==> config.mk <==
export PLATFORM = ihp-sg13g2
export DESIGN_NAME = icc_branch_unit
export DESIGN_NICKNAME = d
export VERILOG_FILES = /design/src/rtl/icc_branch_unit.sv
export SDC_FILE = /design/constraint.sdc
export NUM_CORES = 1
export LEC_CHECK = 0
export BUFFER_PORTS_ARGS = -buffer_cell sg13g2_buf_2
export CELL_PAD_IN_SITES_DETAIL_PLACEMENT = 1
export CELL_PAD_IN_SITES_GLOBAL_PLACEMENT = 2
export CORE_UTILIZATION = 28
export CTS_CLUSTER_DIAMETER = 40
export DETAILED_ROUTE_END_ITERATION = 7
export GPL_ROUTABILITY_DRIVEN = 0
export PLACE_DENSITY = 0.81
export SKIP_CTS_REPAIR_TIMING = 1
export SYNTH_ARGS = -nofsm -noshare
export SYNTH_HDL_FRONTEND = slang
export SYNTH_SLANG_ARGS = --single-unit
==> constraint.sdc <==
create_clock -name clk -period 1 [get_ports clk]
set_clock_uncertainty 0.05 [all_clocks]
set_input_delay 0.05 -clock clk [delete_from_list [all_inputs] [get_ports clk]]
set_output_delay 0.05 -clock clk [all_outputs]
set_load 0.01 [all_outputs]
==> src/rtl/icc_branch_unit.sv <==
// Integer condition-code register with Bicc condition evaluation, same-cycle EX flag bypass,
// and the delay-slot / annul sequencer for branches sitting in ID.
module icc_branch_unit #(
  parameter logic [3:0] ICC_RST   = 4'b0000,
  parameter bit         DCTI_TRAP = 1'b1
) (
  input  logic       clk,
  input  logic       reset,
  input  logic       Z_EX,
  input  logic       N_EX,
  input  logic       C_EX,
  input  logic       V_EX,
  input  logic       CC_WE,
  input  logic       stall,
  input  logic       br_id,
  input  logic [3:0] cond,
  input  logic       a_bit,
  output logic [3:0] icc,
  output logic       Ci,
  output logic       br_taken,
  output logic       annul_slot,
  output logic       dcti_err
);

  typedef enum logic [1:0] {IDLE, SLOT, ANNUL} state_t;

  state_t     state;
  logic [3:0] flags_ex;
  logic [3:0] eval_flags;
  logic       cond_true;
  logic       slot_trap;
  logic       annul_cond;

  // Upper half of the cond encoding is the bitwise complement of the lower half; BN/BA share 000.
  function automatic logic cond_eval(input logic [3:0] c, input logic [3:0] f);
    logic n, z, v, cy, base;
    n  = f[3];
    z  = f[2];
    v  = f[1];
    cy = f[0];
    case (c[2:0])
      3'b000:  base = 1'b0;
      3'b001:  base = z;
      3'b010:  base = z | (n ^ v);
      3'b011:  base = n ^ v;
      3'b100:  base = cy | z;
      3'b101:  base = cy;
      3'b110:  base = n;
      default: base = v;
    endcase
    return base ^ c[3];
  endfunction

  assign flags_ex   = {N_EX, Z_EX, V_EX, C_EX};
  assign eval_flags = CC_WE ? flags_ex : icc;
  assign cond_true  = cond_eval(cond, eval_flags);
  assign slot_trap  = (state == SLOT) && DCTI_TRAP;
  // A branch in an annulled slot is squashed, so it never redirects fetch.
  assign br_taken   = br_id & cond_true & ~slot_trap & (state != ANNUL);
  assign annul_cond = a_bit & (~cond_true | (cond == 4'b1000));
  assign Ci         = icc[0];

  always_ff @(posedge clk) begin
    if (reset) begin
      icc        <= ICC_RST;
      state      <= IDLE;
      annul_slot <= 1'b0;
      dcti_err   <= 1'b0;
    end else if (!stall) begin
      if (CC_WE) icc <= flags_ex;
      case (state)
        IDLE: begin
          if (br_id && annul_cond) begin
            state      <= ANNUL;
            annul_slot <= 1'b1;
          end else if (br_id) begin
            state      <= SLOT;
          end
        end
        // SLOT: a nested branch is a DCTI fault; any other slot instruction simply retires.
        SLOT: begin
          state      <= IDLE;
          annul_slot <= 1'b0;
          if (br_id && DCTI_TRAP) dcti_err <= 1'b1;
        end
        ANNUL: begin
          state      <= IDLE;
          annul_slot <= 1'b0;
        end
        default: begin
          state      <= IDLE;
          annul_slot <= 1'b0;
        end
      endcase
    end
  end

endmodule

## After elaboration in Yosys (flattened, before gate mapping)

Index checks and enable logic that the tools add are counted.

- Bits in registers: 8
- Bits of input ports: 14
- Output and inout port bits: 8
- Logic and storage cells: 40

- Eq/ne operators: 11
- Mux-type cells: 7
- Bitwise gates (word level): 12
- Reductions and logical operators: 6

Operators with widths:

| cell | number |
|---|---|
| $eq 3x3->1 const B | 3 |
| $pmux 1 s7 | 1 |
| $eq 3x2->1 const B | 2 |
| $mux 2 | 3 |
| $and 1x1->1 | 4 |
| $eq 4x4->1 const B | 1 |
| $mux 4 | 1 |
| $ne 2x2->1 const B | 2 |
| $reduce_and 2->1 | 2 |
| $eq 3x1->1 const B | 1 |
| $logic_not 3->1 | 1 |
| $ne 3x3->1 const B | 1 |
| $not 1->1 | 3 |
| $or 1x1->1 | 3 |
| $reduce_and 3->1 | 1 |
| $eq 2x1->1 const B | 1 |
| $logic_not 2->1 | 1 |
| $mux 1 | 2 |
| $xor 1x1->1 | 2 |
| $logic_and 1x1->1 | 1 |

## Longest topological paths before layout

Gate-level depths: netlist of the first run.

- Depth after elaboration: 11
- Mapped depth: 5
- Mapped depth without buffers: 5

## Worst setup path before layout of the first run

No wires, ideal clock.

- Path kind: register to output
- From: register icc[2]
- To: output port br_taken
- Arrival: 918 ps
- Required time: 900 ps
- Setup slack: -18 ps
- Stages on the path, launching flop included: 6
- Path buffers: 0
- Cells stage by stage: dfrbpq_1 > nand2b_1 > a221oi_1 > nor3_2 > or3_1 > a221oi_1

- Cells in the longest elaborated chain, start to end: 7
- Elaborated cells on any way between the ends: 8
- Classes of those cells: 2 x mux; 6 x bitwise

Ends and longest elaborated chain:

| element | RTL line | source |
|---|---|---|
| start: declaration | 18 | `output logic [3:0] icc,` |
| start signal: assignment | 70 | `if (CC_WE) icc <= flags_ex;` |
| $mux 4 (*) | n/a |  |
| $or 1x1->1, on equally long branches | 46, 44 |  |
| $pmux 1 s7 (*) | 41 | `case (c[2:0])` |
| $xor 1x1->1 (*) | 51 | `return base ^ c[3];` |
| $and 1x1->1 (*) (3 in a row) | 59 | `assign br_taken = br_id & cond_true & ~slot_trap & (state != ANNUL);` |
| end: declaration | 20 | `output logic br_taken,` |

Every way passes the cells marked *; elsewhere a longest branch is shown, timed or not.

## Worst setup path after layout of the first run

- From: register icc[1]
- To: output port br_taken

- Cells in the longest elaborated chain, start to end: 8

Ends and longest elaborated chain:

| element | RTL line | source |
|---|---|---|
| $mux 4 (*) | n/a |  |
| $xor 1x1->1 | 44, 45 |  |
| $or 1x1->1 | 44 | `3'b010: base = z \| (n ^ v);` |
| $pmux 1 s7 (*) | 41 |  |
| $xor 1x1->1 (*) | 51 |  |
| $and 1x1->1 (*) (3 in a row) | 59 |  |

Marked as above.

==> out/results.ini, run 1 <==
[route]
via_count = 687
vias_per_cell = 5.28
routed_wl_um = 2790
drt-initial-drc-count = 30
drt-pass1-iter-count = 4
drcViolationCount = 0
routedWlPerCell_um = 21.4
ant_nets = 0

[sta]
tns_ns = -0.493
setup_viol = 4
hold_ws_ns = 0.0421
drv_slew = 0
rsz0062_at_grt = true
timing.fmax_ghz = 0.800
period_share_pct = 125
final_hold_viol_count = 0
tightest_slew_ns = 0.286
drv_fanout = 0
setup_ws_ns = -0.250
fin_crit_ns = 1.25
timing.slew.headroom_pct = 88.6

[synthesis]
synth-seq-area-share_pct = 35.5
ys_types = 27
synth_comb_area_leader = simple AND/OR/NAND/NOR gates
ys_top_cells_by_area = dfrbpq_1 35%, nand2_1 5.9%, nand2b_1 5.7%
avgSynthCellArea_um2 = 14.2
syn_area_um2 = 1100
yosys.area.top_type_share_pct = 35.5
ys.flop_type = dfrbpq_1
synth_simple_gate_area_share_pct = 40.2
synth_xor_xnor_area_share_pct = 3.94
synthMuxAreaShare_pct = 5.09
syn_inst = 78
synth_top_area_cell = dfrbpq_1
synth_compound_area_share_pct = 13.0
yosys_register_bits = 8
yosysWarnings = 1

[cts]
clk_pin_slew_worst_paths_ns = 0.06
cts-root-buf = buf_2
htreeDepth = 1
numCtsBuffers = 3
cts_tree = built
clk_path_buf_depth = 2
clock-sinks = 8
clock_latency_ns = 0.15

[worst_hold_path]
hp-class = in2reg
worstHoldPathCells = 3

[placement]
place_ws_ns = -0.121
io_buffers = 21

[global_routing]
grt_use_metal3_pct = 5.75
grt_use_total_pct = 4.52
gr-usage-metal2_pct = 13.4
antenna_found_initial = 0
overflow = 0
grt_max_degree = 9
grt_pass1_vias = 768
grt_pass1_wl_um = 4650
grt_most_used_layer = Metal2
grtUsagemetal4_pct = 0

[critical_path]
cp_data_arrival_time_ns = 1.15
cp_max_fo = 3
end_kind = output port
worstPathRequired_ns = 0.90
reg2reg_depth = 6
critPathLaunchType = register
path_class = reg2out

[floorplan]
dieArea_um2 = 9570
initial_core_util_pct = 29.3
core_um2 = 3770
die_h_um = 97.8
tap_cells = 0
num_rows = 16
io_pins = 22
die_x_um = 97.8

[power]
power.density_nw_per_um2 = 479
irDropWorstVdd_v = 0.00814
total_leakage_power_nw = 132

[outcome]
status = finished, violations left
violations = setup timing

[layout]
nNetsFinal = 146
n_antenna_cell = 0
drive_above_1_share_pct = 22.3
area_growth_pct = 38.4

[job]
max_cap_viol_count = 0

state kept, by name, summed over array words and instances, names as in the netlist:
signal	flops
icc	4
dcti_err	1
state	2
annul_slot	1
per-layer routing:
layer	routed length, um	vias to the layer above
Metal5	0	-
Metal3	958	4
Metal2	1820	301
Metal1	-	382
Metal4	7	0
cell families (layout without fill, tap and decap cells):
group | after synthesis | after routing
AOI/OAI and AO/OA | 14 | 14
xor gates and xnor gates | 3 | 3
buffers and inverters | 3 | 48
DFF | 8 | 8
muxes | 2 | 2
other | 1 | 8
and+or+nand+nor | 47 | 47
synthesized netlist by cell type (all sizes together), types with 3 or more instances:
| cell type | instances |
|---|---|
| nand3 | 5 |
| nand2 | 9 |
| dfrbpq | 8 |
| nand2b | 7 |
| nor3 | 3 |
| nor2b | 5 |
| xor2 | 3 |
| and2 | 3 |
| o21ai | 5 |
| or3 | 3 |
| a21oi | 5 |
| nor2 | 4 |
| and3 | 3 |
worst max-delay path, cell delays in order (launching register included):
cell      delay [ns]
dfrbpq_2        0.21
mux4_1          0.18
and2_2          0.10
nor3_2          0.13
o21ai_1         0.10
a221oi_1        0.16
buf_2           0.12
report_power, final:
group          switching (W)  internal [W]  total (W)
sequential        0.00000422      0.000446   0.000450
combinational      0.0000741     0.0000729   0.000147
clock              0.0000757     0.0000596   0.000135
total               0.000154      0.000579   0.000733
area by class of cell:
class	count	area, um^2
sequential	8	394
clock buffer	3	27.2
tie	8	58.1
multi-input combinational	66	689
inverter	2	10.9
timing repair buffer	43	350
fill	298	2240
per-stage QoR:
step           cells  utilization, %  power [W]  instance area [um^2]
3_3_place_gp     126            39.5   0.000598                  1490
4_1_cts          129            40.2   0.000733                  1520
5_1_grt          130            40.5   0.000768                  1530
3_5_place_dp     126            39.5   0.000602                  1490
2_1_floorplan     85               -   0.000527                  1160
6_report         130            40.5   0.000733                  1530
cell usage in the layout (no fill, tap or decap), types with 2 or more instances in the layout:
cell	netlist	routed
and2_1	3	2
nor2_1	4	4
inv_1	2	2
nand4_1	2	2
dfrbpq_1	8	7
o21ai_1	5	5
nor3_1	2	2
tiehi	1	8
nand2b_1	7	7
and3_1	3	3
a21oi_1	5	5
nand3_1	5	5
nor2b_1	5	5
nand2_1	9	9
or3_2	2	2
xor2_1	3	3
buf_1	1	22
buf_2	0	24
a221oi_1	2	2
path summary, 6_finish.rpt:
check                                  end      from  slack, ns
worst max-delay path              br_taken    icc[1]      -0.25
worst min-delay path                icc[3]      N_EX       0.04
worst max register to register  annul_slot    icc[1]      -0.09
worst min register to register    dcti_err  dcti_err       0.25
(Power assumes the default switching activity.)
==> run 2, diff against run 1 <==
--- a/config.mk
+++ b/config.mk
@@ -8,11 +8,11 @@
 export BUFFER_PORTS_ARGS = -buffer_cell sg13g2_buf_2
 export CELL_PAD_IN_SITES_DETAIL_PLACEMENT = 1
 export CELL_PAD_IN_SITES_GLOBAL_PLACEMENT = 2
-export CORE_UTILIZATION = 28
+export CORE_UTILIZATION = 25
 export CTS_CLUSTER_DIAMETER = 40
 export DETAILED_ROUTE_END_ITERATION = 7
 export GPL_ROUTABILITY_DRIVEN = 0
-export PLACE_DENSITY = 0.81
+export PLACE_DENSITY = 0.74
 export SKIP_CTS_REPAIR_TIMING = 1
 export SYNTH_ARGS = -nofsm -noshare
 export SYNTH_HDL_FRONTEND = slang
==> out/results.ini, run 2 (synthesized netlist as in run 1, its figures left out) <==
[outcome]
status = finished, violations left
violations = setup timing

[sta]
tns_ns = -0.385
tightest_slew_ns = 0.326
setup_viol = 4
rsz0062_at_grt = true
drv_fanout = 0
fin_crit_ns = 1.24
timing.slew.headroom_pct = 87.0
drv_slew = 0
period_share_pct = 124
hold_ws_ns = 0.0758
setup_ws_ns = -0.241
final_hold_viol_count = 0
timing.fmax_ghz = 0.806

[route]
vias_per_cell = 5.15
routed_wl_um = 2740
via_count = 685
wl_metal2_um = 1690
dr_wl_metal4_um = 0
ant_nets = 0
routedWlPerCell_um = 20.6
drt-pass1-iter-count = 4
drt-initial-drc-count = 20
wl_metal3_um = 1050
drcViolationCount = 0

[cts]
clock-sinks = 8
htreeDepth = 1
clk_path_buf_depth = 2
cts-root-buf = buf_2
cts_tree = built
numCtsBuffers = 3
clock_latency_ns = 0.16
clk_pin_slew_worst_paths_ns = 0.05

[layout]
layout_common_cells = 27 x buf_2, 22 x buf_1, 8 x nand2_1, 8 x tiehi, 7 x nand2b_1
largest_reg_flops = 4
area_growth_pct = 41.7
n_antenna_cell = 0
largest_register = icc
drive_above_1_share_pct = 26.3
final_common_cell = buf_2
nNetsFinal = 149
largest_registers = icc: 4 flops, state: 2 flops

[floorplan]
dieArea_um2 = 10300
core_um2 = 4230
tap_cells = 0
io_pins = 22
die_h_um = 101
die_x_um = 101
initial_core_util_pct = 26.1
num_rows = 17

[critical_path]
path_class = reg2out
end_kind = output port
worstPathRequired_ns = 0.90
cp_data_arrival_time_ns = 1.14
r2r_start = icc[2]
critPathLaunchType = register
crit_start = icc[2]
cp_max_fo = 3

[global_routing]
grt_pass1_wl_um = 4490
overflow = 0
grt_pass1_vias = 767
antenna_found_initial = 0
grt_max_degree = 9
grt_use_total_pct = 3.96

[placement]
place_ws_ns = -0.0898
dp_hpwl_um = 2330
io_buffers = 21

[job]
max_cap_viol_count = 0

[power]
irDropWorstVdd_v = 0.00947
power.density_nw_per_um2 = 472
total_leakage_power_nw = 155

[worst_hold_path]
hp-class = in2reg
hold_start = C_EX

run 2: cell types whose count changed in the layout (fill, tap and decap cells not counted):
cell	before	now
nor2_2	0	1
nand2_1	9	8
dfrbpq_2	1	2
dfrbpq_1	7	6
nor2_1	4	3
nand2_2	0	1
buf_2	24	27
run 2: worst max-delay path: stages, from the launching register on:
cell      delay, ns
dfrbpq_1       0.19
nand2b_1       0.06
a221oi_1       0.21
nor3_2         0.09
or3_1          0.15
a221oi_1       0.16
buf_2          0.12
run 2: metrics by stage:
step / cells / power (W) / cell area (um^2) / utilization (%)
6_report: 133 / 0.000739 / 1570 / 37.1
5_1_grt: 133 / 0.000778 / 1570 / 37.1
4_1_cts: 132 / 0.000741 / 1540 / 36.5
3_5_place_dp: 129 / 0.000605 / 1520 / 35.9
3_3_place_gp: 129 / 0.000602 / 1520 / 35.9
2_1_floorplan: 85 / 0.000527 / 1160 / -
run 2: layout make-up:
cell class                      count  area (um^2)
Multi-Input combinational cell     66          697
Inverter                            2         10.9
Sequential cell                     8          396
Clock buffer                        3         27.2
Fill cell                         342         2660
Timing Repair Buffer               46          377
Tie cell                            8         58.1
run 2: worst paths after layout:
| kind | slack [ns] | end | cells after the start |
|---|---|---|---|
| hold / removal | 0.08 | icc[0] | 4 |
| hold reg to reg | 0.25 | dcti_err | 2 |
| setup reg to reg | -0.05 | state[0] | 6 |
| setup / recovery | -0.24 | br_taken | 6 |
run 2: metal layers:
metal | vias to the layer above | part of all wire, % | global-route usage [%]
Metal1 | 386 | - | -
Metal5 | - | 0 | 0
Metal4 | 0 | 0 | 0
Metal2 | 299 | 62 | 11.3
Metal3 | 0 | 38 | 5.40
run 2: where the power goes:
part	internal, W	switching, W	total (W)
logic	0.0000767	0.0000735	0.000150
clock network	0.0000596	0.0000786	0.000138
registers	0.000447	0.00000425	0.000451
